This design was run with modified .lib files in place of the original ASAP7 PDK's. Gate delays, capacitances and power were changed (see the excerpt below), so these are not the results of the original ASAP7. The PDK's .lef, .gds and wire RC files are unchanged.

## src/rtl/atomrv_lsu_if.sv

```systemverilog
// Core-side request/response and data-bus bundles for the AtomRV LSU.
// Latency: none, wires only.
// Backpressure: core side uses req_ready_o; the bus side stalls via d_ack_i.

interface atomrv_lsu_core_if #(
  parameter int XLEN   = 32,
  parameter int ADDR_W = 32
);
  logic              req_valid_i;
  logic              req_ready_o;
  logic              req_we_i;
  logic [1:0]        req_size_i;
  logic              req_unsigned_i;
  logic [ADDR_W-1:0] req_addr_i;
  logic [XLEN-1:0]   req_wdata_i;
  logic              resp_valid_o;
  logic [XLEN-1:0]   resp_rdata_o;
  logic [1:0]        resp_err_o;

  // Core side drives requests and consumes responses.
  modport master (
    output req_valid_i, req_we_i, req_size_i, req_unsigned_i, req_addr_i, req_wdata_i,
    input  req_ready_o, resp_valid_o, resp_rdata_o, resp_err_o
  );

  // LSU side accepts requests and produces responses.
  modport slave (
    input  req_valid_i, req_we_i, req_size_i, req_unsigned_i, req_addr_i, req_wdata_i,
    output req_ready_o, resp_valid_o, resp_rdata_o, resp_err_o
  );
endinterface

interface atomrv_lsu_dbus_if #(
  parameter int XLEN   = 32,
  parameter int ADDR_W = 32
);
  logic              d_cyc_o;
  logic              d_we_o;
  logic [ADDR_W-1:0] d_addr_o;
  logic [XLEN/8-1:0] d_sel_o;
  logic [XLEN-1:0]   d_data_o;
  logic [XLEN-1:0]   d_data_i;
  logic              d_ack_i;

  // LSU side issues bus cycles.
  modport master (
    output d_cyc_o, d_we_o, d_addr_o, d_sel_o, d_data_o,
    input  d_data_i, d_ack_i
  );

  // Memory side answers bus cycles.
  modport slave (
    input  d_cyc_o, d_we_o, d_addr_o, d_sel_o, d_data_o,
    output d_data_i, d_ack_i
  );
endinterface

```

## src/rtl/atomrv_lsu.sv

```systemverilog
// Load/store unit: lane steering, byte selects, load extension, misalign check, bus timeout.
// Latency: aligned access responds 2+N cycles after accept (N wait states); misaligned in 1.
// Backpressure: one request in flight, ready only in IDLE; responses are a one-cycle pulse.

module atomrv_lsu #(
  parameter int XLEN    = 32,
  parameter int ADDR_W  = 32,
  parameter int TIMEOUT = 255
) (
  input  logic              clk_i,
  input  logic              rst_n_i,
  atomrv_lsu_core_if.slave  core,
  atomrv_lsu_dbus_if.master dbus
);

  localparam int SEL_W = XLEN / 8;
  localparam int OFF_W = $clog2(SEL_W);
  localparam int CNT_W = $clog2(TIMEOUT + 1);

  typedef enum logic [1:0] {
    S_IDLE,
    S_BUS,
    S_RESP
  } state_t;

  state_t           state;
  logic [CNT_W-1:0] tmo_cnt;
  logic [1:0]       lat_size;
  logic             lat_uns;
  logic [OFF_W-1:0] lat_off;

  logic [OFF_W-1:0] req_off;
  logic             req_bad;
  logic [SEL_W-1:0] size_mask;
  logic [SEL_W-1:0] req_sel;
  logic [XLEN-1:0]  req_lane_data;
  logic [XLEN-1:0]  rd_shift;
  logic [XLEN-1:0]  rd_keep;
  logic             rd_sign;
  logic [XLEN-1:0]  load_ext;

  // Request decode: alignment check, byte-lane mask and write-data steering.
  always_comb begin
    req_off = core.req_addr_i[OFF_W-1:0];
    req_bad = 1'b0;
    size_mask = '0;
    case (core.req_size_i)
      2'b00: begin
        req_bad   = 1'b0;
        size_mask = SEL_W'(8'h01);
      end
      2'b01: begin
        req_bad   = core.req_addr_i[0];
        size_mask = SEL_W'(8'h03);
      end
      2'b10: begin
        req_bad   = |core.req_addr_i[1:0];
        size_mask = SEL_W'(8'h0F);
      end
      default: begin
        // Doubleword only exists on a 64-bit datapath.
        req_bad   = (XLEN == 32) || (|core.req_addr_i[2:0]);
        size_mask = SEL_W'(8'hFF);
      end
    endcase
    req_sel       = size_mask << req_off;
    req_lane_data = core.req_wdata_i << {req_off, 3'b000};
  end

  // Load return path: bring the addressed lane down, truncate, then extend.
  always_comb begin
    rd_shift = dbus.d_data_i >> {lat_off, 3'b000};
    rd_keep  = '1;
    rd_sign  = 1'b0;
    case (lat_size)
      2'b00: begin
        rd_keep = XLEN'(64'h0000_0000_0000_00FF);
        rd_sign = rd_shift[7];
      end
      2'b01: begin
        rd_keep = XLEN'(64'h0000_0000_0000_FFFF);
        rd_sign = rd_shift[15];
      end
      2'b10: begin
        rd_keep = XLEN'(64'h0000_0000_FFFF_FFFF);
        rd_sign = rd_shift[31];
      end
      default: begin
        rd_keep = '1;
        rd_sign = 1'b0;
      end
    endcase
    load_ext = (rd_shift & rd_keep) | ((rd_sign && !lat_uns) ? ~rd_keep : '0);
  end

  // Control FSM with all core and bus outputs registered.
  always_ff @(posedge clk_i or negedge rst_n_i) begin
    if (!rst_n_i) begin
      state             <= S_IDLE;
      tmo_cnt           <= '0;
      lat_size          <= 2'b00;
      lat_uns           <= 1'b0;
      lat_off           <= '0;
      core.req_ready_o  <= 1'b1;
      core.resp_valid_o <= 1'b0;
      core.resp_rdata_o <= '0;
      core.resp_err_o   <= 2'b00;
      dbus.d_cyc_o      <= 1'b0;
      dbus.d_we_o       <= 1'b0;
      dbus.d_addr_o     <= '0;
      dbus.d_sel_o      <= '0;
      dbus.d_data_o     <= '0;
    end else begin
      case (state)
        S_IDLE: begin
          if (core.req_valid_i) begin
            core.req_ready_o <= 1'b0;
            lat_size         <= core.req_size_i;
            lat_uns          <= core.req_unsigned_i;
            lat_off          <= req_off;
            if (req_bad) begin
              // Rejected requests never touch the bus.
              state             <= S_RESP;
              core.resp_valid_o <= 1'b1;
              core.resp_rdata_o <= '0;
              core.resp_err_o   <= 2'b01;
            end else begin
              state         <= S_BUS;
              tmo_cnt       <= '0;
              dbus.d_cyc_o  <= 1'b1;
              dbus.d_we_o   <= core.req_we_i;
              dbus.d_addr_o <= {core.req_addr_i[ADDR_W-1:OFF_W], {OFF_W{1'b0}}};
              dbus.d_sel_o  <= req_sel;
              dbus.d_data_o <= req_lane_data;
            end
          end
        end
        S_BUS: begin
          // An ack on the final timeout edge still completes normally.
          if (dbus.d_ack_i) begin
            state             <= S_RESP;
            core.resp_valid_o <= 1'b1;
            core.resp_rdata_o <= dbus.d_we_o ? '0 : load_ext;
            core.resp_err_o   <= 2'b00;
            dbus.d_cyc_o      <= 1'b0;
            dbus.d_we_o       <= 1'b0;
            dbus.d_sel_o      <= '0;
          end else begin
            tmo_cnt <= tmo_cnt + 1'b1;
            if (tmo_cnt == CNT_W'(TIMEOUT - 1)) begin
              state             <= S_RESP;
              core.resp_valid_o <= 1'b1;
              core.resp_rdata_o <= '0;
              core.resp_err_o   <= 2'b10;
              dbus.d_cyc_o      <= 1'b0;
              dbus.d_we_o       <= 1'b0;
              dbus.d_sel_o      <= '0;
            end
          end
        end
        S_RESP: begin
          state             <= S_IDLE;
          core.resp_valid_o <= 1'b0;
          core.req_ready_o  <= 1'b1;
        end
        default: begin
          state            <= S_IDLE;
          core.req_ready_o <= 1'b1;
        end
      endcase
    end
  end

endmodule

```

## src/flat_wrapper.sv

```systemverilog
// flat-port wrapper written by rule: the top's interface ports become plain ports
module atomrv_lsu_flat 
#(
  parameter int XLEN    = 32,
  parameter int ADDR_W  = 32,
  parameter int TIMEOUT = 255
)
  (clk_i, rst_n_i, core_req_valid_i, core_req_we_i, core_req_size_i, core_req_unsigned_i, core_req_addr_i, core_req_wdata_i, core_req_ready_o, core_resp_valid_o, core_resp_rdata_o, core_resp_err_o, dbus_d_cyc_o, dbus_d_we_o, dbus_d_addr_o, dbus_d_sel_o, dbus_d_data_o, dbus_d_data_i, dbus_d_ack_i);
  atomrv_lsu_core_if #(.XLEN(XLEN), .ADDR_W(ADDR_W)) core_i ();
  atomrv_lsu_dbus_if #(.XLEN(XLEN), .ADDR_W(ADDR_W)) dbus_i ();
  input  logic clk_i;
  input  logic rst_n_i;
  input wire logic [$bits(core_i.req_valid_i)-1:0] core_req_valid_i;
  input wire logic [$bits(core_i.req_we_i)-1:0] core_req_we_i;
  input wire logic [$bits(core_i.req_size_i)-1:0] core_req_size_i;
  input wire logic [$bits(core_i.req_unsigned_i)-1:0] core_req_unsigned_i;
  input wire logic [$bits(core_i.req_addr_i)-1:0] core_req_addr_i;
  input wire logic [$bits(core_i.req_wdata_i)-1:0] core_req_wdata_i;
  output wire logic [$bits(core_i.req_ready_o)-1:0] core_req_ready_o;
  output wire logic [$bits(core_i.resp_valid_o)-1:0] core_resp_valid_o;
  output wire logic [$bits(core_i.resp_rdata_o)-1:0] core_resp_rdata_o;
  output wire logic [$bits(core_i.resp_err_o)-1:0] core_resp_err_o;
  output wire logic [$bits(dbus_i.d_cyc_o)-1:0] dbus_d_cyc_o;
  output wire logic [$bits(dbus_i.d_we_o)-1:0] dbus_d_we_o;
  output wire logic [$bits(dbus_i.d_addr_o)-1:0] dbus_d_addr_o;
  output wire logic [$bits(dbus_i.d_sel_o)-1:0] dbus_d_sel_o;
  output wire logic [$bits(dbus_i.d_data_o)-1:0] dbus_d_data_o;
  input wire logic [$bits(dbus_i.d_data_i)-1:0] dbus_d_data_i;
  input wire logic [$bits(dbus_i.d_ack_i)-1:0] dbus_d_ack_i;
  assign core_i.req_valid_i = core_req_valid_i;
  assign core_i.req_we_i = core_req_we_i;
  assign core_i.req_size_i = core_req_size_i;
  assign core_i.req_unsigned_i = core_req_unsigned_i;
  assign core_i.req_addr_i = core_req_addr_i;
  assign core_i.req_wdata_i = core_req_wdata_i;
  assign core_req_ready_o = core_i.req_ready_o;
  assign core_resp_valid_o = core_i.resp_valid_o;
  assign core_resp_rdata_o = core_i.resp_rdata_o;
  assign core_resp_err_o = core_i.resp_err_o;
  assign dbus_d_cyc_o = dbus_i.d_cyc_o;
  assign dbus_d_we_o = dbus_i.d_we_o;
  assign dbus_d_addr_o = dbus_i.d_addr_o;
  assign dbus_d_sel_o = dbus_i.d_sel_o;
  assign dbus_d_data_o = dbus_i.d_data_o;
  assign dbus_i.d_data_i = dbus_d_data_i;
  assign dbus_i.d_ack_i = dbus_d_ack_i;
  atomrv_lsu #(.XLEN(XLEN), .ADDR_W(ADDR_W), .TIMEOUT(TIMEOUT)) u_core (.clk_i(clk_i), .rst_n_i(rst_n_i), .core(core_i), .dbus(dbus_i));
endmodule
```

## config.mk

```make
export PLATFORM = asap7
export DESIGN_NAME = atomrv_lsu_flat
export DESIGN_NICKNAME = d
export VERILOG_FILES = /design/src/rtl/atomrv_lsu_if.sv /design/src/rtl/atomrv_lsu.sv /design/src/flat_wrapper.sv
export SDC_FILE = /design/constraint.sdc
export NUM_CORES = 1
export LEC_CHECK = 0
export ABC_AREA = 1
export BUFFER_PORTS_ARGS = -buffer_cell BUFx2_ASAP7_75t_R
export CAP_MARGIN = 5
export CORE_MARGIN = 1
export CORE_UTILIZATION = 45
export CORNER = TC
export DETAILED_ROUTE_END_ITERATION = 10
export PLACE_DENSITY = 0.82
export SLEW_MARGIN = 25
export SYNTH_ARGS = -nofsm -noshare
export SYNTH_HDL_FRONTEND = slang
export SYNTH_SLANG_ARGS = --single-unit
export TC_NLDM_LIB_FILES = /design/modified/asap7sc7p5t_AO_RVT_TT_nldm_211120.lib /design/modified/asap7sc7p5t_INVBUF_RVT_TT_nldm_220122.lib /design/modified/asap7sc7p5t_OA_RVT_TT_nldm_211120.lib /design/modified/asap7sc7p5t_SIMPLE_RVT_TT_nldm_211120.lib /design/modified/asap7sc7p5t_SEQ_RVT_TT_nldm_220123.lib
```

## constraint.sdc

```tcl
# times in ps, capacitances in fF
create_clock -name clk_i -period 315 [get_ports clk_i]
set_input_delay 0 -clock clk_i [delete_from_list [all_inputs] [get_ports clk_i]]
set_output_delay 0 -clock clk_i [all_outputs]
set_load 1 [all_outputs]
```

## asap7_excerpts/config.mk

```make
# Excerpt of asap7/config.mk
# The design's config.mk overrides what is set with ?=.
export DONT_USE_CELLS          = *x1p*_ASAP7* *xp*_ASAP7*
export DONT_USE_CELLS          += SDF* ICG*
export IO_PLACER_H             ?= M4
export IO_PLACER_V             ?= M5
export MIN_ROUTING_LAYER       ?= M2
export MIN_CLK_ROUTING_LAYER   ?= M4
export MAX_ROUTING_LAYER       ?= M7
```

## asap7_excerpts/tech.lef

```lef
# Excerpt of asap7/lef/asap7_tech_1x_201209.lef
LAYER M1
  TYPE ROUTING ;
  DIRECTION VERTICAL ;
  PITCH 0.036 ;
  WIDTH 0.018 ;
END M1
LAYER M2
  TYPE ROUTING ;
  DIRECTION HORIZONTAL ;
  WIDTH 0.018 ;
  PITCH 0.045 0.036 ;
END M2
LAYER M3
  TYPE ROUTING ;
  DIRECTION VERTICAL ;
  PITCH 0.036 ;
  WIDTH 0.018 ;
END M3
LAYER M4
  TYPE ROUTING ;
  DIRECTION HORIZONTAL ;
  PITCH 0.048 ;
  WIDTH 0.024 ;
END M4
LAYER M5
  TYPE ROUTING ;
  DIRECTION VERTICAL ;
  PITCH 0.048 ;
  WIDTH 0.024 ;
END M5
LAYER M6
  TYPE ROUTING ;
  DIRECTION HORIZONTAL ;
  PITCH 0.064 ;
  WIDTH 0.032 ;
END M6
LAYER M7
  TYPE ROUTING ;
  DIRECTION VERTICAL ;
  PITCH 0.064 ;
  WIDTH 0.032 ;
  TYPE ROUTING ;
  DIRECTION VERTICAL ;
END M7
# Excerpt of asap7/lef/asap7sc7p5t_28_R_1x_220121a.lef
SITE asap7sc7p5t
  CLASS CORE ;
  SIZE 0.054 BY 0.270 ;
END asap7sc7p5t
```

## asap7_excerpts/setRC.tcl

```tcl
# Excerpt of asap7/setRC.tcl
# kohm/um and fF/um, for estimates until the routed wires are extracted.
set_layer_rc -layer M2 -resistance 4.62311E-02 -capacitance 1.84542E-01
set_layer_rc -layer M3 -resistance 3.63251E-02 -capacitance 1.53955E-01
set_layer_rc -layer M4 -resistance 2.03083E-02 -capacitance 1.89434E-01
set_layer_rc -layer M5 -resistance 1.93005E-02 -capacitance 1.71593E-01
set_layer_rc -layer M6 -resistance 1.18619E-02 -capacitance 1.76146E-01
set_layer_rc -layer M7 -resistance 1.25311E-02 -capacitance 1.47030E-01
set_wire_rc -signal -resistance 3.23151E-02 -capacitance 1.73323E-01
set_wire_rc -clock -resistance 5.13971E-02 -capacitance 1.44549E-01
```

## asap7_excerpts/modified/cells.lib

```liberty
/* modified .lib (not the original values) */
/* Excerpt of the modified library that the flow read. It holds, for a selection of cell families,
   the type with the most total area after synthesis of the first run. It also covers part of the
   worst setup path after synthesis of the first run. Delay tables are given for some arcs of that
   path, cut to the rows and columns near its slews and loads. Further tables are examples, with
   their first few index points only. Units and nominal conditions, the same in each file, are given
   once. Other cells, attributes and tables are omitted. */
/* /design/modified/asap7sc7p5t_AO_RVT_TT_nldm_211120.lib (modified) */
library (asap7sc7p5t_AO_RVT_TT_nldm_211120) {
  delay_model : table_lookup;
  capacitive_load_unit (1,ff);
  leakage_power_unit : "1pW";
  time_unit : "1ps";
  voltage_unit : "1V";
  nom_voltage : 0.7;
  lu_table_template (delay_template_7x7_x1) {
    variable_1 : input_net_transition;
    variable_2 : total_output_net_capacitance;
  }
  power_lut_template (power_template_7x7_x1) {
    variable_1 : input_transition_time;
    variable_2 : total_output_net_capacitance;
  }
  cell (AO21x1_ASAP7_75t_R) {
    area : 0.08748;
    leakage_power () {
      value : 141.96;
    }
    pin (Y) {
      direction : output;
      function : "(A1 * A2) + (B)";
      internal_power () {
        related_pin : "B";
        when : "(!A1 * !A2)";
        rise_power (power_template_7x7_x1) {
          index_1 ("5, 10, 20");
          index_2 ("0.72, 1.44, 2.88");
          values ( \
            "0.0849005, 0.0883058, 0.0910938", \
            "0.0814061, 0.0846191, 0.0875095", \
            "0.0779822, 0.0806901, 0.0843377" \
          );
        }
      }
    }
    pin (A1) {
      direction : input;
      capacitance : 0.617188;
    }
    pin (A2) {
      direction : input;
      capacitance : 0.632722;
    }
    pin (B) {
      direction : input;
      capacitance : 0.633518;
    }
  }
  cell (AOI21x1_ASAP7_75t_R) {
    area : 0.11664;
    pin (Y) {
      direction : output;
      function : "(!A1 * !B) + (!A2 * !B)";
      timing () {
        related_pin : "A1";
        timing_sense : negative_unate;
        timing_type : combinational;
        cell_rise (delay_template_7x7_x1) {
          index_1 ("10, 20, 40");
          index_2 ("5.76, 11.52, 23.04");
          values ( \
            "34.1023, 58.6738, 107.725", \
            "36.9985, 61.6545, 110.6", \
            "42.6333, 67.3703, 116.565" \
          );
        }
      }
    }
    pin (A1) {
      direction : input;
      capacitance : 1.2349;
    }
    pin (A2) {
      direction : input;
      capacitance : 1.06925;
    }
    pin (B) {
      direction : input;
      capacitance : 1.25915;
    }
  }
}
/* /design/modified/asap7sc7p5t_INVBUF_RVT_TT_nldm_220122.lib (modified) */
library (asap7sc7p5t_INVBUF_RVT_TT_nldm_211120) {
  lu_table_template (delay_template_7x7_x1) {
    variable_1 : input_net_transition;
    variable_2 : total_output_net_capacitance;
  }
  cell (BUFx2_ASAP7_75t_R) {
    area : 0.0729;
    leakage_power () {
      value : 159.618;
    }
    pin (Y) {
      direction : output;
      function : "A";
    }
    pin (A) {
      direction : input;
      capacitance : 0.550307;
    }
  }
  cell (BUFx6f_ASAP7_75t_R) {
    area : 0.1458;
    pin (Y) {
      direction : output;
      function : "A";
      timing () {
        related_pin : "A";
        timing_sense : positive_unate;
        timing_type : combinational;
        cell_fall (delay_template_7x7_x1) {
          index_1 ("20, 40, 80");
          index_2 ("5.76, 11.52");
          values ( \
            "21.3658, 24.7945", \
            "26.9381, 30.4859", \
            "34.6831, 38.379" \
          );
        }
      }
    }
    pin (A) {
      direction : input;
      capacitance : 1.23896;
    }
  }
  cell (INVx1_ASAP7_75t_R) {
    area : 0.04374;
    leakage_power () {
      value : 35.8112;
    }
    pin (Y) {
      direction : output;
      function : "!A";
    }
    pin (A) {
      direction : input;
      capacitance : 0.539337;
    }
  }
  cell (INVx4_ASAP7_75t_R) {
    area : 0.08748;
    pin (Y) {
      direction : output;
      function : "!A";
      timing () {
        related_pin : "A";
        timing_sense : negative_unate;
        timing_type : combinational;
        cell_rise (delay_template_7x7_x1) {
          index_1 ("40, 80, 160");
          index_2 ("2.88, 5.76");
          values ( \
            "13.318, 17.9838", \
            "17.9183, 24.3128", \
            "24.1603, 33.1034" \
          );
        }
      }
    }
    pin (A) {
      direction : input;
      capacitance : 2.03271;
    }
  }
}
/* /design/modified/asap7sc7p5t_OA_RVT_TT_nldm_211120.lib (modified) */
library (asap7sc7p5t_OA_RVT_TT_nldm_211120) {
  lu_table_template (delay_template_7x7_x1) {
    variable_1 : input_net_transition;
    variable_2 : total_output_net_capacitance;
  }
  cell (OAI21x1_ASAP7_75t_R) {
    area : 0.11664;
    leakage_power () {
      value : 120.473;
    }
    pin (Y) {
      direction : output;
      function : "(!A1 * !A2) + (!B)";
      timing () {
        related_pin : "A1";
        timing_sense : negative_unate;
        timing_type : combinational;
        cell_rise (delay_template_7x7_x1) {
          index_1 ("5, 10, 20");
          index_2 ("0.72, 1.44");
          values ( \
            "15.704, 20.0357", \
            "18.0099, 22.385", \
            "22.7927, 27.395" \
          );
        }
      }
    }
    pin (A1) {
      direction : input;
      capacitance : 1.19027;
    }
    pin (A2) {
      direction : input;
      capacitance : 1.01917;
    }
    pin (B) {
      direction : input;
      capacitance : 1.33824;
    }
  }
}
/* /design/modified/asap7sc7p5t_SIMPLE_RVT_TT_nldm_211120.lib (modified) */
library (asap7sc7p5t_SIMPLE_RVT_TT_nldm_211120) {
  lu_table_template (delay_template_7x7_x1) {
    variable_1 : input_net_transition;
    variable_2 : total_output_net_capacitance;
  }
  power_lut_template (power_template_7x7_x1) {
    variable_1 : input_transition_time;
    variable_2 : total_output_net_capacitance;
  }
  cell (AND3x1_ASAP7_75t_R) {
    area : 0.08748;
    leakage_power () {
      value : 92.6992;
    }
    pin (Y) {
      direction : output;
      function : "(A * B * C)";
      timing () {
        related_pin : "A";
        timing_sense : positive_unate;
        timing_type : combinational;
        cell_rise (delay_template_7x7_x1) {
          index_1 ("5, 10");
          index_2 ("0.72, 1.44, 2.88");
          values ( \
            "30.4454, 35.703, 44.6943", \
            "32.2466, 37.5699, 46.458" \
          );
        }
      }
    }
    pin (A) {
      direction : input;
      capacitance : 0.542575;
    }
    pin (B) {
      direction : input;
      capacitance : 0.508774;
    }
    pin (C) {
      direction : input;
      capacitance : 0.508107;
    }
  }
  cell (NAND2x1_ASAP7_75t_R) {
    area : 0.08748;
    leakage_power () {
      value : 108.57;
    }
    pin (Y) {
      direction : output;
      function : "(!A) + (!B)";
      timing () {
        related_pin : "A";
        timing_sense : negative_unate;
        timing_type : combinational;
        cell_rise (delay_template_7x7_x1) {
          index_1 ("5, 10, 20");
          index_2 ("0.72, 1.44, 2.88");
          values ( \
            "9.23562, 11.8738, 17.0193", \
            "10.7623, 13.4871, 18.6154", \
            "14.0181, 16.6915, 21.8834" \
          );
        }
      }
      internal_power () {
        related_pin : "B";
        rise_power (power_template_7x7_x1) {
          index_1 ("5, 10");
          index_2 ("0.72, 1.44");
          values ( \
            "0.230735, 0.239914", \
            "0.221658, 0.228849" \
          );
        }
      }
    }
    pin (A) {
      direction : input;
      capacitance : 0.881263;
    }
    pin (B) {
      direction : input;
      capacitance : 0.881395;
    }
  }
  cell (NOR2x1_ASAP7_75t_R) {
    area : 0.08748;
    leakage_power () {
      value : 64.8296;
    }
    pin (Y) {
      direction : output;
      function : "(!A * !B)";
    }
    pin (A) {
      direction : input;
      capacitance : 0.871183;
    }
    pin (B) {
      direction : input;
      capacitance : 0.884947;
    }
  }
  cell (NOR2x2_ASAP7_75t_R) {
    area : 0.1458;
    pin (Y) {
      direction : output;
      function : "(!A * !B)";
      timing () {
        related_pin : "B";
        timing_sense : negative_unate;
        timing_type : combinational;
        cell_fall (delay_template_7x7_x1) {
          index_1 ("10, 20");
          index_2 ("2.88, 5.76");
          values ( \
            "13.6066, 19.3055", \
            "17.4856, 23.4194" \
          );
        }
      }
    }
    pin (A) {
      direction : input;
      capacitance : 1.67979;
    }
    pin (B) {
      direction : input;
      capacitance : 1.78422;
    }
  }
  cell (OR3x1_ASAP7_75t_R) {
    area : 0.08748;
    leakage_power () {
      value : 128.422;
    }
    pin (Y) {
      direction : output;
      function : "(A) + (B) + (C)";
      timing () {
        related_pin : "A";
        timing_sense : positive_unate;
        timing_type : combinational;
        cell_rise (delay_template_7x7_x1) {
          index_1 ("5, 10, 20");
          index_2 ("0.72, 1.44, 2.88");
          values ( \
            "15.9656, 19.638, 26.6168", \
            "17.9765, 21.6419, 28.6318", \
            "21.4265, 25.1008, 32.0983" \
          );
        }
      }
    }
    pin (A) {
      direction : input;
      capacitance : 0.526443;
    }
    pin (B) {
      direction : input;
      capacitance : 0.492225;
    }
    pin (C) {
      direction : input;
      capacitance : 0.49248;
    }
  }
  cell (TIEHIx1_ASAP7_75t_R) {
    area : 0.04374;
    leakage_power () {
      value : 0.964516;
    }
    pin (H) {
      direction : output;
      function : "1";
    }
  }
  cell (XOR2x2_ASAP7_75t_R) {
    area : 0.16038;
    leakage_power () {
      value : 275.189;
    }
    pin (Y) {
      direction : output;
      function : "(A * !B) + (!A * B)";
      timing () {
        related_pin : "A";
        timing_sense : positive_unate;
        timing_type : combinational;
        when : "!B";
        cell_rise (delay_template_7x7_x1) {
          index_1 ("5, 10");
          index_2 ("1.44, 2.88, 5.76");
          values ( \
            "26.6529, 31.1731, 38.92", \
            "28.0487, 32.5658, 40.3126" \
          );
        }
      }
    }
    pin (A) {
      direction : input;
      capacitance : 1.11421;
    }
    pin (B) {
      direction : input;
      capacitance : 1.17616;
    }
  }
}
/* /design/modified/asap7sc7p5t_SEQ_RVT_TT_nldm_220123.lib (modified) */
library (asap7sc7p5t_SEQ_RVT_TT_nldm_220123) {
  lu_table_template (delay_template_7x7) {
    variable_1 : input_net_transition;
    variable_2 : total_output_net_capacitance;
  }
  power_lut_template (passive_power_template_7x1) {
    variable_1 : input_transition_time;
  }
  cell (DFFASRHQNx1_ASAP7_75t_R) {
    area : 0.37908;
    leakage_power () {
      value : 380.893;
    }
    pin (QN) {
      direction : output;
      function : "IQN";
      timing () {
        related_pin : "CLK";
        timing_sense : non_unate;
        timing_type : rising_edge;
        cell_fall (delay_template_7x7) {
          index_1 ("5, 10");
          index_2 ("2.88, 5.76, 11.52");
          values ( \
            "63.8553, 76.613, 97.147", \
            "65.4981, 78.2558, 98.7943" \
          );
        }
      }
    }
    pin (CLK) {
      direction : input;
      capacitance : 0.486044;
      internal_power () {
        when : "(!D * !RESETN * !SETN * !QN)";
        rise_power (passive_power_template_7x1) {
          index_1 ("5, 10, 20");
          values ( \
            "0.296386, 0.29316, 0.287743" \
          );
        }
      }
    }
    pin (D) {
      direction : input;
      capacitance : 0.589763;
    }
    pin (RESETN) {
      direction : input;
      capacitance : 0.776779;
    }
    pin (SETN) {
      direction : input;
      capacitance : 1.13342;
    }
    ff (IQN,IQNN) {
      clear : "!SETN";
      clocked_on : "CLK";
      next_state : "!D";
      preset : "!RESETN";
    }
  }
}
```

Results with the modified .lib:
**Word-level counts from Yosys, hierarchy flattened**

Cells that the tools add are included.

- Input bits: 104
- Bits in registers: 119
- Word-level logic and storage cells: 95

- Eq/ne operators: 12
- Reduce and logical (&&, ||, !) cells: 16
- Multiplexer cells: 44
- Bitwise logic cells: 5
- Add/sub/neg operators: 1
- Shift-type cells: 3

Operators by type and width:

| cell | count |
|---|---|
| $mux 32 | 6 |
| $pmux 32 s2 | 2 |
| $and 32x32->32 | 1 |
| $not 32->32 | 1 |
| $or 32x32->32 | 1 |
| $shl 32x5->32 | 1 |
| $shr 32x5->32 | 1 |
| $mux 8 | 3 |
| $mux 4 | 4 |
| $pmux 4 s2 | 2 |
| $pmux 8 s2 | 1 |
| $reduce_and 4->1 | 4 |
| $mux 2 | 7 |
| $mux 1 | 11 |
| $pmux 1 s3 | 3 |
| $add 8x1->8 const B | 1 |
| $eq 8x8->1 const B | 1 |
| $pmux 2 s2 | 2 |
| $eq 2x1->1 const B | 3 |
| $eq 2x2->1 const B | 3 |
| $logic_not 2->1 | 3 |
| $ne 2x2->1 const B | 3 |
| $pmux 1 s2 | 3 |
| $reduce_and 2->1 | 3 |
| other kinds (10) | 11 |

**Logic depth before layout (Yosys ltp)**

Gate-level depths: netlist of the first run.

- Depth in word-level cells: 8
- Depth in mapped cells: 11
- Depth with buffers taken out: 11

**Worst setup path after synthesis of the first run**

No wires, ideal clock.

- Path type: reg2reg
- From: reg u_core.state[1]
- To: reg u_core.core.resp_valid_o (netlist name)
- Path buffers: 1
- Data required time: 295.2 ps
- Slack: 44.4 ps
- Library setup time: 19.8 ps
- Stages on the path, launching flop included: 9
- Arrival: 250.8 ps
- Cells stage by stage: DFFASRHQNx1 INVx4 NOR2x2 NAND2x2 INVx3 AOI21x1 NAND3x2 BUFx6f NAND2x1

- Word-level cells in the longest chain between the ends: 3
- Elaborated cells on any way between the ends: 9

Ends and longest elaborated chain:

| item | line | RTL |
|---|---|---|
| start: declaration | atomrv_lsu.sv:26 | `state_t state;` |
| start signal: assignment | atomrv_lsu.sv:99 | `state <= S_IDLE;` |
| start signal: assignment | atomrv_lsu.sv:123 | `state <= S_RESP;` |
| start signal: assignment | atomrv_lsu.sv:128 | `state <= S_BUS;` |
| $eq 2x1->1 (tied with other cells) | atomrv_lsu.sv:114 | `case (state)` |
| $ne 3x2->1 (no line) (tied with other cells) | n/a |  |
| $reduce_and 4->1 (no line) | n/a |  |

Several ways; a longest one is shown, not always the timed one.
A chain may end at the register's enable or synchronous reset.

**Worst setup path in the final report of the first run**

- From: reg u_core.lat_off[0]
- To: reg u_core.core.resp_rdata_o[2] (netlist name)

- Word-level cells in the longest chain between the ends: 8
- Elaborated cells on any way between the ends: 9

Ends and longest elaborated chain:

| item | line | RTL |
|---|---|---|
| start: declaration | atomrv_lsu.sv:30 | `logic [OFF_W-1:0] lat_off;` |
| start signal: assignment | atomrv_lsu.sv:120 | `lat_off <= req_off;` |
| $shr 32x5->32 (*) | atomrv_lsu.sv:72 | `rd_shift = dbus.d_data_i >> {lat_off, 3'b000};` |
| $pmux 1 s3 | atomrv_lsu.sv:75 | `case (lat_size)` |
| $logic_and 1x1->1 | atomrv_lsu.sv:93 | `load_ext = (rd_shift & rd_keep) \| ((rd_sign && !lat_uns) ? ~rd_keep : '0);` |
| $mux 32 | atomrv_lsu.sv:93 |  |
| $or 32x32->32 (*) | atomrv_lsu.sv:93 |  |
| $mux 32 (*) | atomrv_lsu.sv:143 | `core.resp_rdata_o <= dbus.d_we_o ? '0 : load_ext;` |
| $mux 32 (*) | atomrv_lsu.sv:140 | `if (dbus.d_ack_i) begin` |
| $pmux 32 s2 (*) | atomrv_lsu.sv:114 |  |

Mark *: on every way between the ends. The rest lies on a longest branch, timed or not.

**Use of the excerpt's cells after synthesis of the first run**

Instances and area:

| cell | count | area (um^2) |
|---|---|---|
| DFFASRHQNx1 | 119 | 45.111 |
| NAND2x1 | 176 | 15.396 |
| AO21x1 | 131 | 11.460 |
| INVx1 | 163 | 7.130 |
| NOR2x1 | 37 | 3.237 |
| AND3x1 | 33 | 2.887 |
| AOI21x1 | 16 | 1.866 |
| BUFx2 | 24 | 1.750 |
| OR3x1 | 17 | 1.487 |
| BUFx6f | 9 | 1.312 |
| OAI21x1 | 8 | 0.933 |
| XOR2x2 | 2 | 0.321 |
| NOR2x2 | 2 | 0.292 |
| INVx4 | 2 | 0.175 |
| TIEHIx1 | 1 | 0.044 |
| types not in the excerpt (18) | 103 | 11.664 |
| all cells | 843 | 105.063 |

**Cell delays on the worst setup path before layout of the first run**

No wires, ideal clock.

- Path type: reg2reg
- Clock arrival at the launching flip-flop: 0.0 ps

Arcs:

| cell | timing arc | transitions | slew at the input (ps) | load (fF) | arc delay (ps) | arrival at the output (ps) |
|---|---|---|---|---|---|---|
| DFFASRHQNx1 | CLK -> QN | rise -> fall | 0.0 | 5.70 | 74.7 | 74.7 |
| INVx4 | A -> Y | fall -> rise | 53.3 | 3.92 | 16.7 | 91.4 |
| NOR2x2 | B -> Y | rise -> fall | 19.2 | 3.33 | 18.1 | 109.5 |
| NAND2x2 | B -> Y | fall -> rise | 31.9 | 5.59 | 23.8 | 133.3 |
| INVx3 | A -> Y | rise -> fall | 29.1 | 3.32 | 11.8 | 145.2 |
| AOI21x1 | A1 -> Y | fall -> rise | 12.8 | 5.91 | 35.6 | 180.8 |
| NAND3x2 | A -> Y | rise -> fall | 63.1 | 9.16 | 29.7 | 210.5 |
| BUFx6f | A -> Y | fall -> fall | 39.6 | 8.78 | 28.7 | 239.2 |
| NAND2x1 | A -> Y | fall -> rise | 14.2 | 0.59 | 11.6 | 250.8 |

- Arrival: 250.8 ps
- Data required time: 295.2 ps
- Slack: 44.4 ps

Results with the modified .lib:
==> results.cfg, run 1 <==
[routing]
post_drt_via_cell_ratio = 6.30
route.detailed.drc = 0
routed_wl_mm = 2.93
drt-initial-drc-count = 215
vias = 9658
wl_m3_mm = 1.56
m2_length_um = 885
wl_m4_um = 360
first_pass_iters = 5
ant_nets = 0
routedWlPerCell_um = 1.91

[yosys]
ys.warnings.count = 1
ys_types = 33
syn_inst = 843
ys_ff_latch = 119
syn_area_per_cell_um2 = 0.125
synth_seq_area_share = 0.429
syn_area_um2 = 105

[timing]
skew_ps = 5.82
finalHoldViolations = 0
rsz0062_at_grt = false
slew_headroom = 0.420
fin_crit_ps = 304
fmax_ghz = 3.28
setup_ws_ps = 10.6
fin_tns_setup_ps = 0
setup_viol = 0
tightest_slew_ps = 186
slew_viol_final = 0
finalCritPeriodShare = 0.967

[global_route]
grt_pass1_wl_mm = 4.62
grt_usage = 0.120
grt_max_degree = 50
overflow = 0
grt_pass1_vias = 9339

[placement]
dpl.hpwl_mm = 1.79
place_ws_ps = 34.7
place.gp.congestion = 0.570
numPortBuffers = 207

[clock_network]
cts_htree_levels = 4
cts_buffers = 17
clk_path_buf_depth = 2
cts_root_buf = BUFx4
cts_tree = done
clk_transition_reported_paths_ps = 14
clk-insertion-delay-late_ps = 77
cts_resized = 0
cts_sinks = 119

[setup_path]
cp_max_fo = 21
arrival_ps = 363
r2r_cells = 9
end_kind = flop
cp.required_ps = 373
crit_path_start_kind = flop
critPathKind = flop to flop

[cells_and_area]
layout-drive-gt1-share = 0.403
fin_nets = 1513
final_common_cell = BUFx2
nFillCells = 971
syn_to_final_growth_pct = 44.3
antenna_cells = 0
final_cell_mix = BUFx2, NAND2x1, INVx1

[floorplanning]
die_h_um = 17.3
core_um2 = 230
die_w_um = 17.3
dieArea_um2 = 299
io_pins = 210
initial_core_util = 0.456
rows = 56

[power_and_ir_drop]
power_w = 0.00237
powerDensity_nw_per_um2 = 15600
ir_drop_mv = 5.45
leakagePower_nw = 131

[hold_path]
holdPathStages = 6
hp-class = input pin to flop

[outcome]
outcome = finished, final reports clean

[flow_run]
maxCapViolCount = 0
-- cell type report --
type / count / area [um^2] / share of cell area
Multi-Input combinational cell: 503 / 47.4 / 0.312
Sequential cell: 119 / 45.1 / 0.298
Timing Repair Buffer: 475 / 35.2 / 0.232
Inverter: 172 / 7.80 / 0.0515
Tie cell: 121 / 5.29 / 0.0349
Clock buffer: 22 / 5.23 / 0.0345
Tap cell: 112 / 3.27 / 0.0215
Clock inverter: 10 / 2.36 / 0.0156
-- where the power goes --
group	leakage (nW)	switching (W)	internal (W)	total, W
Clock	10.5	0.000233	0.000304	0.000537
Combinational	95.9	0.000631	0.000450	0.00108
Sequential	24.9	0.0000705	0.000683	0.000754
Total	131	0.000935	0.00144	0.00237
-- cells by family after synthesis --
kind of cell    Yosys count  synth area share
xor+xnor                  2           0.00305
buf+inv                 219             0.119
compound gates          189             0.173
simple gates            312             0.275
flops                   119             0.429
other cells               2          0.000833
-- layer usage --
metal	global-route usage	vias up	part of all wire
M7	0	-	0
M6	0	0	0
M5	0.0367	0	0.044
M4	0.0374	159	0.12
M3	0.265	874	0.53
M2	0.242	5020	0.30
M1	-	3605	-
-- synth_stat cells (all sizes together) --
cell | n | area (um^2)
AND3 | 33 | 2.89
AO22 | 9 | 1.18
AO21 | 143 | 12.7
BUF | 47 | 4.69
NOR3 | 1 | 0.160
OR2 | 16 | 1.40
XOR2 | 2 | 0.321
TIEHI | 1 | 0.0437
OR3 | 17 | 1.49
NAND2 | 186 | 16.9
OAI22 | 2 | 0.292
OAI21 | 8 | 0.933
INV | 172 | 7.80
AO32 | 8 | 0.933
TIELO | 1 | 0.0437
DFFASRHQN | 119 | 45.1
NOR2 | 39 | 3.53
OA21 | 3 | 0.306
NAND3 | 9 | 1.57
AND2 | 11 | 0.962
AOI21 | 16 | 1.87
-- worst max-delay path: stages (launching register included) --
cell and delay (ps):
DFFASRHQNx1 73, INVx2 24, BUFx3 40, AND2x2 42, AO21x1 24, NAND2x1 11
AO21x1 24, BUFx2 18, NAND2x1 11, BUFx2 17
-- sequential cells by signal (all words and copies together) (netlist names) --
name                      flops
u_core.dbus.d_addr_o         30
u_core.core.resp_rdata_o     32
u_core.lat_uns                1
u_core.lat_off                2
u_core.dbus.d_data_o         32
u_core.core.req_ready_o       1
u_core.dbus.d_cyc_o           1
u_core.core.resp_err_o        2
u_core.tmo_cnt                8
u_core.dbus.d_we_o            1
u_core.state                  2
u_core.core.resp_valid_o      1
u_core.dbus.d_sel_o           4
u_core.lat_size               2
-- stage by stage --
stage                     hold WS [ps]  utilization  instances  cell area [um^2]
after global routing             0.665        0.658       1534               152
after CTS                        0.208        0.658       1532               151
after global placement            23.7        0.547       1253               126
after detailed placement          23.9        0.547       1253               126
after floorplan                  -25.3            -        962               110
final                             1.83        0.658       1534               152
-- path summary, 6_finish.rpt --
| path | start | slack (ps) | endpoint |
|---|---|---|---|
| worst max-delay path | u_core.lat_off[0] | 11 | u_core.core.resp_rdata_o[2] |
| worst min-delay path | core_req_wdata_i[0] | 2 | u_core.dbus.d_data_o[8] |
| worst max register to register | u_core.lat_off[0] | 11 | u_core.core.resp_rdata_o[2] |
| worst min register to register | u_core.dbus.d_data_o[23] | 60 | u_core.dbus.d_data_o[23] |
| max in group asynchronous | rst_n_i | 212 | u_core.core.req_ready_o |
| min in group asynchronous | rst_n_i | 6 | u_core.dbus.d_addr_o[14] |
-- timing repair --
action / in CTS / in global routing
hold buffers: 247 / 1
setup buffers: 0 / 1
endpoints found under the setup margin: 0 / 5
endpoints found under the hold margin: 159 / 1
Note: power is estimated with default switching activity, not from simulation.
==> run 2: changes to the inputs <==
--- a/config.mk
+++ b/config.mk
@@ -12,7 +12,7 @@
 export CORE_UTILIZATION = 45
 export CORNER = TC
 export DETAILED_ROUTE_END_ITERATION = 10
-export PLACE_DENSITY = 0.82
+export PLACE_DENSITY = 0.75
 export SLEW_MARGIN = 25
 export SYNTH_ARGS = -nofsm -noshare
 export SYNTH_HDL_FRONTEND = slang
Results with the modified .lib:
==> results.cfg, run 2 (same netlist as run 1, synthesis figures left out) <==
[routing]
routedWlPerCell_um = 1.81
vias = 9462
ant_nets = 0
post_drt_via_cell_ratio = 6.13
drt-initial-drc-count = 241
routed_wl_mm = 2.80
route.detailed.drc = 0
first_pass_iters = 4

[hold_path]
hp-class = input pin to flop

[clock_network]
clk-insertion-delay-late_ps = 77
cts_tree = done
cts_sinks = 119
cts_resized = 0
cts_buffers = 17
cts_root_buf = BUFx4
cts_htree_levels = 4
clk_path_buf_depth = 2
clk_transition_reported_paths_ps = 14

[floorplanning]
initial_core_util = 0.456
dieArea_um2 = 299
rows = 56
die_h_um = 17.3
io_pins = 210
die_w_um = 17.3
core_um2 = 230

[outcome]
outcome = finished, final reports clean

[cells_and_area]
fin_nets = 1523
layout-drive-gt1-share = 0.407
final_cell_mix = BUFx2, NAND2x1, INVx1
final_common_cell = BUFx2
post-route-util = 0.656
syn_to_final_growth_pct = 43.7
top_regs = u_core.core.resp_rdata_o x32, u_core.dbus.d_data_o x32, u_core.dbus.d_addr_o x30
antenna_cells = 0
post_layout_nonfiller_instances = 1544

[setup_path]
critPathKind = flop to flop
arrival_ps = 362
end_kind = flop
cp.required_ps = 374
crit_path_start_kind = flop
cp_max_fo = 33

[timing]
finalHoldViolations = 0
setup_viol = 0
rsz0062_at_grt = false
tightest_slew_ps = 135
fin_crit_ps = 303
finalCritPeriodShare = 0.963
skew_ps = 6.59
fmax_ghz = 3.30
slew_headroom = 0.578
slew_viol_final = 0
fin_tns_setup_ps = 0

[placement]
place.gp.congestion = 0.563
dpl.hpwl_mm = 1.79
numPortBuffers = 207
placed_cells = 1251

[power_and_ir_drop]
ir_drop_mv = 5.35
leakagePower_nw = 129
powerDensity_nw_per_um2 = 15000
power_w = 0.00226

[global_route]
grt_usage = 0.114
grt_pass1_wl_mm = 4.39
grt_pass1_vias = 9042
grt_max_degree = 54
overflow = 0

[flow_run]
maxCapViolCount = 0
-- run 2: cell types whose count changed in the layout (fill, tap and decap cells not counted), sizes merged --
cell and change:
INV +5, BUF +5
-- run 2: per-stage QoR --
stage          setup slack [ps]  area [um^2]  hold WS [ps]
6_report                   11.6          151          1.69
5_1_grt                   0.515          151          1.12
4_1_cts                    4.04          150         0.412
3_5_place_dp               14.7          126          14.0
3_3_place_gp               21.3          126          14.7
2_1_floorplan              44.4          110         -25.3
-- run 2: metal layers --
layer  global-route usage  share of wire  wire, um  up-vias
M6                      0              0         0        0
M3                  0.239           0.51      1420      718
M7                      0              0         0        -
M2                  0.236           0.31       880     4959
M1                      -              -         -     3626
M4                 0.0384           0.12       339      159
M5                 0.0420          0.055       154        0
-- run 2: worst max-delay path: stages (launching register included) --
cell and delay (ps):
DFFASRHQNx1 71, INVx4 15, NOR2x2 21, NAND2x2 20
INVx3 14, AOI21x1 24, NAND3x2 26, BUFx6f 33
NAND2x1 16, NAND2x1 12, BUFx2 16
-- run 2: layout make-up --
class	count	area (um^2)
Clock buffer	17	3.37
Clock inverter	15	2.83
Fill cell	1090	79.3
Inverter	172	7.80
Multi-Input combinational cell	503	47.4
Sequential cell	119	45.1
Tap cell	112	3.27
Tie cell	121	5.29
Timing Repair Buffer	485	35.9
-- run 2: report_power, final --
group	leakage (nW)	internal, W	switching, W
Sequential	24.9	0.000683	0.0000721
Combinational	97.0	0.000455	0.000620
Clock	7.35	0.000203	0.000230
-- run 2: repair_timing --
| item | in CTS | in global routing |
|---|---|---|
| setup buffers | 0 | 6 |
| endpoints found under the hold margin | 223 | 0 |
| setup endpoints to repair | 0 | 22 |
| hold buffers | 255 | 0 |
-- run 2: final timing paths --
kind / start / to / slack, ps / depth (start not counted)
setup / recovery: u_core.state[1] / u_core.core.resp_rdata_o[6] / 12 / 10
hold / removal: dbus_d_data_i[15] / u_core.core.resp_rdata_o[15] / 2 / 7
setup reg to reg: u_core.state[1] / u_core.core.resp_rdata_o[6] / 12 / 10
hold reg to reg: u_core.dbus.d_data_o[23] / u_core.dbus.d_data_o[23] / 59 / 1
max in group asynchronous: rst_n_i / u_core.dbus.d_data_o[27] / 232 / 7
min in group asynchronous: rst_n_i / u_core.dbus.d_data_o[29] / 10 / 6
==> run 3: changes to the inputs <==
--- a/config.mk
+++ b/config.mk
@@ -12,7 +12,7 @@
 export CORE_UTILIZATION = 45
 export CORNER = TC
 export DETAILED_ROUTE_END_ITERATION = 10
-export PLACE_DENSITY = 0.75
+export PLACE_DENSITY = 0.78
 export SLEW_MARGIN = 25
 export SYNTH_ARGS = -nofsm -noshare
 export SYNTH_HDL_FRONTEND = slang
==> constraint.sdc (replaced) <==
# times in ps, capacitances in fF
create_clock -name clk_i -period 270 [get_ports clk_i]
set_input_delay 0 -clock clk_i [delete_from_list [all_inputs] [get_ports clk_i]]
set_output_delay 0 -clock clk_i [all_outputs]
set_load 1 [all_outputs]
Results with the modified .lib:
==> results.cfg, run 3 (same netlist as run 1, synthesis figures left out) <==
[outcome]
outcome = finished with violations
violations = setup timing

[global_route]
grt_pass1_wl_mm = 4.65
grt.busiest_layer = M3
grt_max_degree = 45
overflow = 0
grtUsagem3 = 0.267
grtUsagem4 = 0.0388
grt_use_m2 = 0.249
grt_pass1_vias = 9260
grt_usage = 0.121

[hold_path]
hp-class = input pin to flop

[cells_and_area]
layout-drive-gt1-share = 0.404
antenna_cells = 0
syn_to_final_growth_pct = 45.1
nFillCells = 991
final_common_cell = BUFx2
top_regs = u_core.core.resp_rdata_o x32, u_core.dbus.d_data_o x32, u_core.dbus.d_addr_o x30
post_layout_nonfiller_instances = 1534
final_cell_mix = BUFx2, NAND2x1, INVx1
fin_nets = 1513

[timing]
fmax_ghz = 3.70
finalCritPeriodShare = 1.00
setup_ws_ps = -0.167
slew_viol_final = 0
skew_ps = 4.72
setup_viol = 1
finalHoldViolations = 0
tightest_slew_ps = 196
slew_headroom = 0.387
fin_crit_ps = 270

[placement]
place.gp.congestion = 0.572
numPortBuffers = 207
placed_cells = 1266
dpl.hpwl_mm = 1.84

[setup_path]
cp.required_ps = 327
cp_max_fo = 23
critPathKind = flop to flop
crit_path_start_kind = flop
crit_top_cell = NAND2x2
path_cells = BUFx3 -> NOR2x2 -> NAND2x2 -> INVx3 -> AOI21x1 -> NAND3x2 -> BUFx12f -> NAND2x1 -> NAND2x2
end_kind = flop
cp_slowest_stage_delay_ps = 61
slowest_stage = DFFASRHQNx1
arrival_ps = 327

[clock_network]
cts_tree = done
cts_sinks = 119
clk_path_buf_depth = 2
clk_transition_reported_paths_ps = 14
cts_htree_levels = 4
cts_root_buf = BUFx4
clk-insertion-delay-late_ps = 76
cts_buffers = 17

[floorplanning]
die_h_um = 17.3
dieArea_um2 = 299
rows = 56
initial_core_util = 0.456
die_w_um = 17.3
io_pins = 210
core_um2 = 230

[routing]
first_pass_iters = 4
drt-initial-drc-count = 208
routedWlPerCell_um = 1.94
route.detailed.drc = 0
vias = 9721
ant_nets = 0
post_drt_via_cell_ratio = 6.34
routed_wl_mm = 2.98

[power_and_ir_drop]
leakagePower_nw = 133
ir_drop_mv = 6.57
powerDensity_nw_per_um2 = 18600
power_w = 0.00283

[flow_run]
maxCapViolCount = 0
## run 3: what timing repair did
item | in CTS | in global routing
hold buffers | 232 | 0
gates resized for setup | 0 | 7
hold endpoints to repair | 156 | 0
setup buffers | 0 | 4
setup endpoints to repair | 0 | 76
## run 3: stage by stage
stage | cell area [um^2] | setup slack, ps | hold WS [ps] | utilization | TNS [ps]
floorplan | 110 | -0.595 | -25.3 | - | -0.595
global placement | 127 | 10.9 | 27.6 | 0.552 | 0
detailed placement | 127 | 4.50 | 28.0 | 0.552 | 0
CTS | 152 | 1.67 | 0.0938 | 0.660 | 0
global route | 152 | -2.86 | 0.887 | 0.662 | -22.2
finish | 152 | -0.167 | 1.85 | 0.662 | -0.167
## run 3: path summary, 6_finish.rpt
kind                                          startpoint                      endpoint  slack, ps  cells after the start
worst max register to register           u_core.state[0]  u_core.core.resp_rdata_o[20]       -0.2                      9
worst max-delay path                     u_core.state[0]  u_core.core.resp_rdata_o[20]       -0.2                      9
min in group asynchronous                        rst_n_i      u_core.dbus.d_data_o[25]          5                      6
worst min-delay path                core_req_wdata_i[30]      u_core.dbus.d_data_o[30]          2                      6
worst min register to register  u_core.dbus.d_data_o[23]      u_core.dbus.d_data_o[23]         59                      1
max in group asynchronous                        rst_n_i       u_core.core.req_ready_o        170                      5
## run 3: layout make-up
type	count	area (um^2)	share of cell area
Multi-Input combinational cell	503	47.4	0.311
Sequential cell	119	45.1	0.296
Timing Repair Buffer	475	35.7	0.234
Inverter	172	7.81	0.0513
Clock buffer	25	6.23	0.0408
Tie cell	121	5.29	0.0347
Tap cell	112	3.27	0.0214
Clock inverter	7	1.56	0.0102
## run 3: layer usage
metal	wire length, um	vias to the layer above
M1	-	3605
M2	882	5114
M3	1600	856
M4	375	146
M5	118	0
M6	0	0
M7	0	-
## run 3: worst max-delay path, delay by kind of cell, from the launching register on
family / cells / cell delay (ps)
buffers and inverters: 3 / 62
AOI/OAI and AO/OA: 1 / 20
DFF: 1 / 61
and+or+nand+nor: 5 / 91
## run 3: power by group
group          internal, W  switching (W)  total [W]
clock             0.000411       0.000258   0.000670
combinational     0.000542       0.000747    0.00129
sequential        0.000798      0.0000783   0.000876
